### src/rtl/pipe_ctrl_pkg.sv
// Shared types and helpers for the pipeline stall/flush controller.
package pipe_ctrl_pkg;

  typedef enum logic [1:0] {
    StBoot    = 2'd0,
    StRun     = 2'd1,
    StMemWait = 2'd2,
    StFlush   = 2'd3
  } pipe_state_e;

  localparam int unsigned REG_ADDR_W = 5;
  localparam logic [REG_ADDR_W-1:0] X0_ADDR = '0;

  // True when the D instruction needs a value that the load in X has not produced yet.
  function automatic logic load_use(input logic [REG_ADDR_W-1:0] rs1,
                                    input logic [REG_ADDR_W-1:0] rs2,
                                    input logic                  use_rs1,
                                    input logic                  use_rs2,
                                    input logic [REG_ADDR_W-1:0] rd,
                                    input logic                  memread);
    return memread && (rd != X0_ADDR) &&
           ((use_rs1 && (rs1 == rd)) || (use_rs2 && (rs2 == rd)));
  endfunction

endpackage

### src/rtl/sat_counter.sv
// Saturating up-counter with synchronous active-low clear.
module sat_counter #(
  parameter int unsigned W = 8
) (
  input  logic         clk_i,
  input  logic         clr_ni,
  input  logic         inc_i,
  output logic [W-1:0] cnt_o
);

  logic [W-1:0] cnt_q;

  always_ff @(posedge clk_i) begin
    if (!clr_ni) begin
      cnt_q <= '0;
    end else if (inc_i && (cnt_q != '1)) begin
      cnt_q <= cnt_q + W'(1);
    end
  end

  assign cnt_o = cnt_q;

endmodule

### src/rtl/pipe_hazard_ctrl.sv
// Central stall/flush controller for the 5-stage pipeline: load-use stalls,
// taken-branch squashes, memory-wait freeze, perf counters and watchdog.
module pipe_hazard_ctrl
  import pipe_ctrl_pkg::*;
#(
  parameter int unsigned CNT_W        = 32,
  parameter int unsigned BOOT_CYCLES  = 2,
  parameter int unsigned WAIT_TIMEOUT = 64
) (
  input  logic                  clk_i,
  input  logic                  reset_i,
  input  logic [REG_ADDR_W-1:0] d_rs1_i,
  input  logic [REG_ADDR_W-1:0] d_rs2_i,
  input  logic                  d_use_rs1_i,
  input  logic                  d_use_rs2_i,
  input  logic [REG_ADDR_W-1:0] x_rd_i,
  input  logic                  x_memread_i,
  input  logic                  m_branch_taken_i,
  input  logic                  mem_busy_i,
  output logic                  pc_en_o,
  output logic                  fd_en_o,
  output logic                  dx_en_o,
  output logic                  xm_en_o,
  output logic                  mw_en_o,
  output logic                  fd_flush_o,
  output logic                  dx_flush_o,
  output logic                  xm_flush_o,
  output logic [1:0]            state_o,
  output logic [CNT_W-1:0]      stall_cnt_o,
  output logic [CNT_W-1:0]      flush_cnt_o,
  output logic                  err_o
);

  localparam int unsigned BootW = (BOOT_CYCLES > 1) ? $clog2(BOOT_CYCLES + 1) : 1;
  localparam int unsigned WaitW = $clog2(WAIT_TIMEOUT + 1);

  pipe_state_e state_q, state_d, cur_st;
  logic [BootW-1:0] boot_cnt_q, boot_cnt_d;
  logic [WaitW-1:0] wait_cnt;
  logic             lu, stall_inc, flush_inc, wait_inc, err_q, err_d;

  assign lu = load_use(d_rs1_i, d_rs2_i, d_use_rs1_i, d_use_rs2_i, x_rd_i, x_memread_i);

  // While reset is held the outputs already behave as BOOT.
  assign cur_st = reset_i ? state_q : StBoot;

  always_comb begin
    state_d    = state_q;
    boot_cnt_d = boot_cnt_q;
    pc_en_o    = 1'b0;
    fd_en_o    = 1'b0;
    dx_en_o    = 1'b0;
    xm_en_o    = 1'b0;
    mw_en_o    = 1'b0;
    fd_flush_o = 1'b0;
    dx_flush_o = 1'b0;
    xm_flush_o = 1'b0;
    stall_inc  = 1'b0;
    flush_inc  = 1'b0;
    unique case (cur_st)
      StBoot: begin
        fd_flush_o = 1'b1;
        dx_flush_o = 1'b1;
        xm_flush_o = 1'b1;
        if (32'(boot_cnt_q) + 32'd1 >= BOOT_CYCLES) begin
          state_d = StRun;
        end else begin
          boot_cnt_d = boot_cnt_q + BootW'(1);
        end
      end
      StRun, StFlush: begin
        if (mem_busy_i) begin
          stall_inc = 1'b1;
          state_d   = StMemWait;
        end else if ((cur_st == StRun) && m_branch_taken_i) begin
          {pc_en_o, fd_en_o, dx_en_o, xm_en_o, mw_en_o} = '1;
          {fd_flush_o, dx_flush_o, xm_flush_o}          = '1;
          flush_inc = 1'b1;
          state_d   = StFlush;
        end else if ((cur_st == StRun) && lu) begin
          // Hold F and D, drop a bubble into X, let the load move on.
          dx_en_o    = 1'b1;
          xm_en_o    = 1'b1;
          mw_en_o    = 1'b1;
          dx_flush_o = 1'b1;
          stall_inc  = 1'b1;
        end else begin
          {pc_en_o, fd_en_o, dx_en_o, xm_en_o, mw_en_o} = '1;
          state_d = StRun;
        end
      end
      StMemWait: begin
        stall_inc = 1'b1;
        if (!mem_busy_i) begin
          state_d = StRun;
        end
      end
      default: state_d = StBoot;
    endcase
  end

  assign wait_inc = mem_busy_i && (cur_st != StBoot) && (wait_cnt != WaitW'(WAIT_TIMEOUT));
  assign err_d    = err_q | (wait_inc && (wait_cnt == WaitW'(WAIT_TIMEOUT - 1)));

  always_ff @(posedge clk_i) begin
    if (!reset_i) begin
      state_q    <= StBoot;
      boot_cnt_q <= '0;
      err_q      <= 1'b0;
    end else begin
      state_q    <= state_d;
      boot_cnt_q <= boot_cnt_d;
      err_q      <= err_d;
    end
  end

  sat_counter #(.W(CNT_W)) u_stall_cnt (
    .clk_i  (clk_i),
    .clr_ni (reset_i),
    .inc_i  (stall_inc),
    .cnt_o  (stall_cnt_o)
  );

  sat_counter #(.W(CNT_W)) u_flush_cnt (
    .clk_i  (clk_i),
    .clr_ni (reset_i),
    .inc_i  (flush_inc),
    .cnt_o  (flush_cnt_o)
  );

  // Counts consecutive busy cycles; any ready cycle clears it.
  sat_counter #(.W(WaitW)) u_wait_cnt (
    .clk_i  (clk_i),
    .clr_ni (reset_i && mem_busy_i),
    .inc_i  (wait_inc),
    .cnt_o  (wait_cnt)
  );

  assign state_o = state_q;
  assign err_o   = err_q;

endmodule

### config.mk
export PLATFORM = ihp-sg13g2
export DESIGN_NAME = pipe_hazard_ctrl
export DESIGN_NICKNAME = d
export VERILOG_FILES = /design/src/rtl/pipe_ctrl_pkg.sv /design/src/rtl/sat_counter.sv /design/src/rtl/pipe_hazard_ctrl.sv
export SDC_FILE = /design/constraint.sdc
export NUM_CORES = 1
export LEC_CHECK = 0
export BUFFER_PORTS_ARGS = -buffer_cell sg13g2_buf_1
export CELL_PAD_IN_SITES_DETAIL_PLACEMENT = 2
export CELL_PAD_IN_SITES_GLOBAL_PLACEMENT = 2
export CORE_MARGIN = 20
export CORE_UTILIZATION = 39
export CTS_CLUSTER_SIZE = 7
export DETAILED_ROUTE_END_ITERATION = 6
export PLACE_DENSITY = 0.84
export SYNTH_ARGS = -nofsm -noshare
export SYNTH_HDL_FRONTEND = slang
export SYNTH_SLANG_ARGS = --single-unit
### constraint.sdc
create_clock -name clk_i -period 3.2 [get_ports clk_i]
set_input_delay 0.32 -clock clk_i [delete_from_list [all_inputs] [get_ports clk_i]]
set_output_delay 0.32 -clock clk_i [all_outputs]
set_load 0.01 [all_outputs]
==> out/qor.yml, run 1 <==
maxCapViolations: 0
vias_per_cell: 5.67
timing.rr.end: "u_flush_cnt.cnt_o[2]$_SDFFE_PN0P_"
drv_fanout: 1
cp.depth: 6
cts-root-buf: "buf_8"
worstReg2RegStart: "u_flush_cnt.cnt_o[29]$_SDFFE_PN0P_"
num_rows: 37
dr.first_iter.drc_count: 124
gp_congestion: 0.526
final_cell_mix: "buf_1, dfrbpq_1, tiehi"
finalCritPeriodShare_pct: 67.0
tightest_slew_ns: 0.643
reg2reg_slack_ns: 1.06
rsz0062_at_grt: "false"
crit_path_max_incr_delay_ns: 0.58
cts_tree: "built"
max_freq_ghz: 0.467
setup_viol: 0
fin_setup_tns_ns: 0
peakVddDrop_uv: 6710
clkSinkCount: 76
fp.dieArea_mm2: 0.0336
crit_type: "reg2reg"
start_util_pct: 40.0
coreArea_mm2: 0.0200
drive_gt1_share_pct: 4.26
yosys.cell_types.count: 33
clockBufferDepth: 2
cp_common_cell: "nand4_1"
ys_seq_area_share_pct: 46.5
critPathCaptureType: "flop"
p_leak_nw: 656
stdcell_count: 680
antenna_found_initial: 0
cts-htree-levels: 4
cts_resized: 0
hpwl_mm: 14.5
hold_path_class: "reg2reg"
cp-endpoint: "u_flush_cnt.cnt_o[2]$_SDFFE_PN0P_"
ys_warn_count: 1
powerDensity_mw_per_mm2: 248
synth_area_per_cell_um2: 16.0
antenna_cells: 0
cp.arrival_ns: 2.31
min_from: "boot_cnt_q[1]$_SDFFE_PN0P_"
pin_count: 97
holdPathStages: 1
ys_ff_latch: 76
slowest_stage: "nor4_1"
grt_pass1_wl_mm: 29.0
synthCells: 500
dr.pass1.iters: 4
cts_setup_buffers: 0
fin_skew_ns: 0.00389
critical_path.startpoint_type: "flop"
final_cell_area_mm2: 0.00985
grt_max_degree: 17
cp.required_ns: 3.37
path_clk_slew_ns: 0.03
critPathTopFamily: "simple AND/OR/NAND/NOR gates"
slew_viol_final: 0
violations: "max-fanout violations"
routed_wirelength_mm: 18.1
area_delta_synth_final_pct: 23.2
dp.cells: 659
antenna_left: 0
cts_buffers: 17
hold_viol: 0
crit_chain: "nand4_1 -> nor4_1 -> nand4_1 -> nand4_1 -> xor2_1 -> nor2_1"
fp.dieH_um: 183
outcome: "finished with violations"
placed_area_mm2: 0.00908
grt_usage_pct: 7.48
gr-total-overflow: 0
fin_nets: 700
cts_hold_buffers: 0
clk_latency_ns: 0.29
vias: 3856
path_buf_inv: 0
syn_area_mm2: 0.00800
r2r_cells: 6
die_w_um: 183
wire_per_inst_um: 26.6
fin_crit_ns: 2.14
setup.worst_path.start: "u_flush_cnt.cnt_o[29]$_SDFFE_PN0P_"
layout_commonest_cell: "buf_1"
drc: 0
taps: 0
portBuffers: 96
grt_pass1_vias: 4222
fill_cells: 1320
finalPower_w: 0.00244
path_max_fanout: 7
max_slew_margin_pct: 74.3
-- how the worst min path moves through the flow --
stage	to	slack (ns)
global route	err_o$_SDFF_PN0_	0.31
floorplan	boot_cnt_q[1]$_SDFFE_PN0P_	0.27
global placement	err_o$_SDFF_PN0_	0.27
detailed placement	boot_cnt_q[1]$_SDFFE_PN0P_	0.29
CTS	boot_cnt_q[0]$_SDFFE_PN0P_	0.29
finish	boot_cnt_q[1]$_SDFFE_PN0P_	0.29
-- through the flow --
stage                     hold slack (ns)  utilization (%)  setup WS (ns)
after floorplan                     0.267                -           1.75
after global placement              0.275             45.4           1.17
after detailed placement            0.287             45.4           1.09
after CTS                           0.295             49.2           1.08
after global routing                0.311             49.2          0.763
final                               0.291             49.2           1.06
-- synth_stat cells (all sizes together) --
library cell | number | share of area [%]
dfrbpq | 76 | 47
nor2 | 78 | 7.2
nor3 | 26 | 3.3
o21ai | 17 | 1.9
and3 | 3 | 0.48
xnor2 | 22 | 4.0
or4 | 2 | 0.36
a21o | 3 | 0.48
mux2 | 18 | 4.1
nand2 | 28 | 2.5
xor2 | 20 | 3.6
or2 | 7 | 0.79
buf | 31 | 3.7
a21oi | 22 | 2.5
inv | 26 | 1.8
nand4 | 30 | 4.1
and2 | 27 | 3.1
nand3b | 5 | 0.79
and4 | 11 | 2.0
a22oi | 2 | 0.27
nor2b | 3 | 0.34
a221oi | 1 | 0.18
nand3 | 20 | 2.3
or3 | 5 | 0.79
nor4 | 13 | 2.4
tiehi | 1 | 0.091
nand2b | 3 | 0.34
-- cell families after synthesis --
logic type | share of synthesized area (%)
compound gates | 5.35
xor+xnor | 7.62
buf+inv | 5.49
flops | 46.5
mux | 4.08
other cells | 0.0907
simple gates | 30.8
-- registers in the layout, indices dropped and copies added (netlist names) --
name and flops:
u_wait_cnt.cnt_o 7, state_o 2, u_flush_cnt.cnt_o 32, u_stall_cnt.cnt_o 32, boot_cnt_q 2, err_o 1
-- routing by layer --
layer	global-route usage, %	vias up	wire length (µm)
Metal5	0	-	0
Metal4	0.121	0	237
Metal3	10.2	33	6890
Metal2	21.0	1764	11000
Metal1	-	2059	-
-- layout make-up --
class	count	area (µm²)	share of cell area, %
inverter	26	142	1.44
clock inverter	4	21.8	0.221
tie	76	552	5.60
sequential	76	3720	37.8
multi-input combinational	366	3830	38.9
clock buffer	17	749	7.61
timing repair buffer	115	835	8.47
-- where the power goes --
group	total [W]	internal (W)	switching (W)
clock	0.00107	0.000750	0.000316
sequential	0.00130	0.00129	0.00000444
combinational	0.0000785	0.0000248	0.0000537
total	0.00244	0.00207	0.000375
-- worst register-to-register path, stage delays in order (launching register included) --
cell and delay [ns]:
dfrbpq_1 0.25, nand4_1 0.23, nor4_1 0.58, nand4_1 0.58, nand4_1 0.19, xor2_1 0.16, nor2_1 0.05
No activity file was read; power rests on OpenSTA's default activity.
==> run 2, diff against run 1 <==
--- a/config.mk
+++ b/config.mk
@@ -9,10 +9,10 @@
 export CELL_PAD_IN_SITES_DETAIL_PLACEMENT = 2
 export CELL_PAD_IN_SITES_GLOBAL_PLACEMENT = 2
 export CORE_MARGIN = 20
-export CORE_UTILIZATION = 39
+export CORE_UTILIZATION = 36
 export CTS_CLUSTER_SIZE = 7
 export DETAILED_ROUTE_END_ITERATION = 6
-export PLACE_DENSITY = 0.84
+export PLACE_DENSITY = 0.78
 export SYNTH_ARGS = -nofsm -noshare
 export SYNTH_HDL_FRONTEND = slang
 export SYNTH_SLANG_ARGS = --single-unit
==> constraint.sdc (replaced) <==
create_clock -name clk_i -period 2.1 [get_ports clk_i]
set_input_delay 0.21 -clock clk_i [delete_from_list [all_inputs] [get_ports clk_i]]
set_output_delay 0.21 -clock clk_i [all_outputs]
set_load 0.01 [all_outputs]
==> run 2 against run 1 <==
- the flow still finishes with violations (max-fanout violations)
- worst hold slack worse by 0.097 ns
- total power is 53% higher
- first-iteration DRC count is 55% higher
- wire length is 3.6% higher
- critical path depth is 1 higher
- global-route usage is 0.27 points lower
- combinational power is 55% higher
- register-to-register slack worse by 0.76 ns
- sequential power is 52% higher
- cell area is 0.74% higher
==> out/qor.yml, run 2 (synthesis gave the netlist of run 1 again) <==
portBuffers: 96
rsz0062_at_grt: "false"
dr.pass1.iters: 4
cp.depth: 7
start_util_pct: 37.4
maxCapViolations: 0
drive_gt1_share_pct: 4.35
grt_max_degree: 17
drv_fanout: 1
holdPathStages: 3
max_slew_margin_pct: 82.7
clkSinkCount: 76
outcome: "finished with violations"
tightest_slew_ns: 0.434
taps: 0
grt_usage_pct: 7.20
fp.dieH_um: 189
vias_per_cell: 5.74
routed_wirelength_mm: 18.7
crit_type: "reg2reg"
critPathTopFamily: "simple AND/OR/NAND/NOR gates"
violations: "max-fanout violations"
hold-worst-slack_ns: 0.194
finalCritPeriodShare_pct: 85.9
cts_resized: 0
grt_pass1_wl_mm: 29.6
critical_path.startpoint_type: "flop"
clockBufferDepth: 2
cts_hold_buffers: 0
fill_cells: 1420
path_clk_slew_ns: 0.03
pin_count: 97
grt_pass1_vias: 4285
cp.required_ns: 2.26
cts_buffers: 17
coreArea_mm2: 0.0214
final_cell_mix: "buf_1, dfrbpq_1, tiehi"
fin_nets: 709
r2r_cells: 7
drc: 0
die_w_um: 189
clk_latency_ns: 0.30
fin_crit_ns: 1.80
cts-htree-levels: 4
p_leak_nw: 736
peakVddDrop_uv: 3830
setup_viol: 0
fin_skew_ns: 0.00504
area_delta_synth_final_pct: 24.1
crit_chain: "nand4_1 -> or4_1 -> nor3_2 -> or4_1 -> buf_1 -> o21ai_1 -> a21oi_1"
critPathCaptureType: "flop"
path_max_fanout: 8
layout_commonest_cell: "buf_1"
max_freq_ghz: 0.554
dr.first_iter.drc_count: 192
hold_viol: 0
fp.dieArea_mm2: 0.0357
antenna_found_initial: 0
fin_setup_tns_ns: 0
gr-total-overflow: 0
cts_setup_buffers: 0
vias: 3952
wire_per_inst_um: 27.2
cp_common_cell: "or4_1"
hpwl_mm: 14.7
cts_tree: "built"
gp_congestion: 0.511
cts-root-buf: "buf_8"
num_rows: 38
antenna_cells: 0
hold_path_class: "in2reg"
antenna_left: 0
path_buf_inv: 1
powerDensity_mw_per_mm2: 377
cp.arrival_ns: 1.96
slowest_stage: "or4_1"
slew_viol_final: 0
crit_path_max_incr_delay_ns: 0.35
## run 2: changes by cell type in the layout (fill, tap and decap cells not counted), sizes merged
| cell | change |
|---|---|
| buf | +9 |
## run 2: worst paths after layout
kind / from / end / slack (ns)
worst max-delay path: u_stall_cnt.cnt_o[5]$_SDFFE_PN0P_ / u_stall_cnt.cnt_o[10]$_SDFFE_PN0P_ / 0.30
worst min-delay path: m_branch_taken_i / state_o[1]$_SDFFE_PN0P_ / 0.19
worst max register to register: u_stall_cnt.cnt_o[5]$_SDFFE_PN0P_ / u_stall_cnt.cnt_o[10]$_SDFFE_PN0P_ / 0.30
worst min register to register: err_o$_SDFF_PN0_ / err_o$_SDFF_PN0_ / 0.29
## run 2: where the power goes
part | switching, W | internal [W] | total, W
clock | 0.000501 | 0.00115 | 0.00165
sequential | 0.00000657 | 0.00197 | 0.00197
combinational | 0.0000828 | 0.0000396 | 0.000122
total | 0.000590 | 0.00315 | 0.00374
## run 2: worst reg2reg max path, stage by stage (launching register included)
cell,delay [ns]
dfrbpq_1,0.25
nand4_1,0.30
or4_1,0.35
nor3_2,0.15
or4_1,0.21
buf_1,0.20
o21ai_1,0.11
a21oi_1,0.11
## run 2: routing by layer
layer   share of wire (%)  up-vias  track usage (%)  wire, µm
Metal4                1.3        0           0.0373       248
Metal5                  0        -                0         0
Metal1                  -     2071                -         -
Metal3                 39       57             10.1      7270
Metal2                 60     1824             19.8     11200
## run 2: per-stage QoR
| stage | instances | setup WS [ns] | total power, W | area [µm²] | utilization, % |
|---|---|---|---|---|---|
| after floorplan | 575 | 0.712 | 0.00207 | 8540 | - |
| after global placement | 668 | 0.328 | 0.00211 | 9150 | 42.8 |
| after detailed placement | 668 | 0.298 | 0.00211 | 9150 | 42.8 |
| after CTS | 689 | 0.282 | 0.00378 | 9920 | 46.4 |
| after global routing | 689 | 0.120 | 0.00385 | 9920 | 46.4 |
| final | 689 | 0.296 | 0.00374 | 9920 | 46.4 |
## run 2: cell type report
class	count	area (µm²)	area share [%]
clock inverters	4	21.8	0.219
tie cells	76	552	5.56
flip-flops and latches	76	3720	37.5
inverters	26	142	1.43
clock buffers	17	749	7.55
repair buffers	124	907	9.14
multi-input cells	366	3830	38.6
==> run 3, diff against run 2 <==
--- a/config.mk
+++ b/config.mk
@@ -5,14 +5,15 @@
 export SDC_FILE = /design/constraint.sdc
 export NUM_CORES = 1
 export LEC_CHECK = 0
-export BUFFER_PORTS_ARGS = -buffer_cell sg13g2_buf_1
 export CELL_PAD_IN_SITES_DETAIL_PLACEMENT = 2
 export CELL_PAD_IN_SITES_GLOBAL_PLACEMENT = 2
 export CORE_MARGIN = 20
-export CORE_UTILIZATION = 36
+export CORE_UTILIZATION = 41
+export CTS_BUF_LIST = sg13g2_buf_16
 export CTS_CLUSTER_SIZE = 7
 export DETAILED_ROUTE_END_ITERATION = 6
-export PLACE_DENSITY = 0.78
+export DONT_BUFFER_PORTS = 1
+export PLACE_DENSITY = 0.79
 export SYNTH_ARGS = -nofsm -noshare
 export SYNTH_HDL_FRONTEND = slang
 export SYNTH_SLANG_ARGS = --single-unit
==> run 3 against run 2 <==
- the flow still finishes with violations (max-fanout violations)
- die area down 9.7%
- sequential share of layout area up 2.9 points
- clock power about the same
- via count down 10%
- critical path type unchanged
- largest power group unchanged
==> out/qor.yml, run 3 (synthesis gave the netlist of run 1 again) <==
grt_usage_pct: 7.43
drv_fanout: 1
r2r_cells: 7
fin_setup_tns_ns: 0
hold_path_class: "in2reg"
maxCapViolations: 0
num_rows: 36
critical_path.startpoint_type: "flop"
fill_cells: 1223
max_freq_ghz: 0.558
finalCritPeriodShare_pct: 85.4
antenna_left: 0
vias: 3555
p_switching_w: 0.000571
cp.required_ns: 2.20
p_leak_nw: 630
cts_setup_buffers: 0
cts_hold_buffers: 0
gr-total-overflow: 0
rsz0062_at_grt: "false"
dr.pass1.iters: 4
grt_pass1_wl_mm: 26.7
cts_resized: 0
clk_latency_ns: 0.22
p_int_w: 0.00317
hold_viol: 0
gp_congestion: 0.501
grt_max_degree: 28
cts-htree-levels: 4
area_delta_synth_final_pct: 15.3
tightest_slew_ns: 0.392
fin_crit_ns: 1.79
fp.dieH_um: 180
peakVddDrop_uv: 33700
vias_per_cell: 6.03
hpwl_mm: 13.5
swShare_pct: 15.3
cts_tree: "built"
holdPathStages: 1
cp.arrival_ns: 1.89
start_util_pct: 42.2
critPathCaptureType: "flop"
routed_wirelength_mm: 17.4
slew_viol_final: 0
pwr-share-comb_pct: 2.5
powerDensity_mw_per_mm2: 406
cts_buffers: 17
outcome: "finished with violations"
clkPwrFrac_pct: 44.6
p_seq_share_pct: 52.9
path_clk_slew_ns: 0.02
fp.dieArea_mm2: 0.0323
clockBufferDepth: 2
final_cell_mix: "dfrbpq_1, tiehi, nor2_1"
fin_nets: 610
max_slew_margin_pct: 84.4
wire_per_inst_um: 29.5
drive_gt1_share_pct: 4.92
grt_pass1_vias: 3773
path_max_fanout: 8
fin_skew_ns: 0.00560
crit_type: "reg2reg"
portBuffers: 0
setup_viol: 0
dr.first_iter.drc_count: 128
cts-root-buf: "buf_16"
clkSinkCount: 76
antenna_found_initial: 0
drc: 0
taps: 0
die_w_um: 180
violations: "max-fanout violations"
antenna_cells: 0
hold-worst-slack_ns: 0.0897
coreArea_mm2: 0.0189
pin_count: 97
run 3: critical path, stage by stage, from the launching register on:
cell and delay, ns:
dfrbpq_1 0.28, nand4_1 0.29, or4_1 0.33, nor3_2 0.15
or4_1 0.20, buf_1 0.20, nor3_1 0.08, mux2_1 0.14
run 3: worst paths after layout:
| kind | endpoint | slack (ns) | startpoint |
|---|---|---|---|
| max | u_stall_cnt.cnt_o[12]$_SDFFE_PN0P_ | 0.31 | u_stall_cnt.cnt_o[6]$_SDFFE_PN0P_ |
| min | u_flush_cnt.cnt_o[14]$_SDFFE_PN0P_ | 0.09 | reset_i |
| max reg2reg | u_stall_cnt.cnt_o[12]$_SDFFE_PN0P_ | 0.31 | u_stall_cnt.cnt_o[6]$_SDFFE_PN0P_ |
| min reg2reg | boot_cnt_q[1]$_SDFFE_PN0P_ | 0.29 | boot_cnt_q[1]$_SDFFE_PN0P_ |
run 3: metal layers:
metal | vias to the layer above | global-route usage, % | routed length (µm)
Metal1 | 1884 | - | -
Metal2 | 1633 | 20.3 | 10400
Metal3 | 38 | 10.5 | 6790
Metal4 | 0 | 0 | 227
Metal5 | - | 0 | 0
run 3: layout make-up:
| cell class | instances | area (µm²) | share of cell area, % |
|---|---|---|---|
| inverter | 26 | 142 | 1.53 |
| clock buffer | 17 | 771 | 8.36 |
| tie | 76 | 552 | 5.98 |
| timing repair buffer | 25 | 181 | 1.97 |
| multi-input combinational | 366 | 3830 | 41.5 |
| sequential | 76 | 3720 | 40.4 |
| clock inverter | 4 | 21.8 | 0.236 |
run 3: power by group through the flow:
stage	clock, W	combinational, W	sequential [W]
final	0.00167	0.0000947	0.00198
after global routing	0.00175	0.000109	0.00198
after floorplan	0	0.0000847	0.00199
after detailed placement	0	0.0000925	0.00199
after CTS	0.00170	0.0000934	0.00198
after global placement	0	0.0000897	0.00199
run 3: metrics by stage:
stage,setup WS [ns],area (µm²),cells,total power (W),utilization (%)
after floorplan,0.712,8540,575,0.00207,-
after global routing,0.164,9220,590,0.00384,48.7
after CTS,0.298,9220,590,0.00377,48.7
after detailed placement,0.322,8430,569,0.00209,44.5
after global placement,0.381,8430,569,0.00208,44.5
final,0.307,9220,590,0.00374,48.7
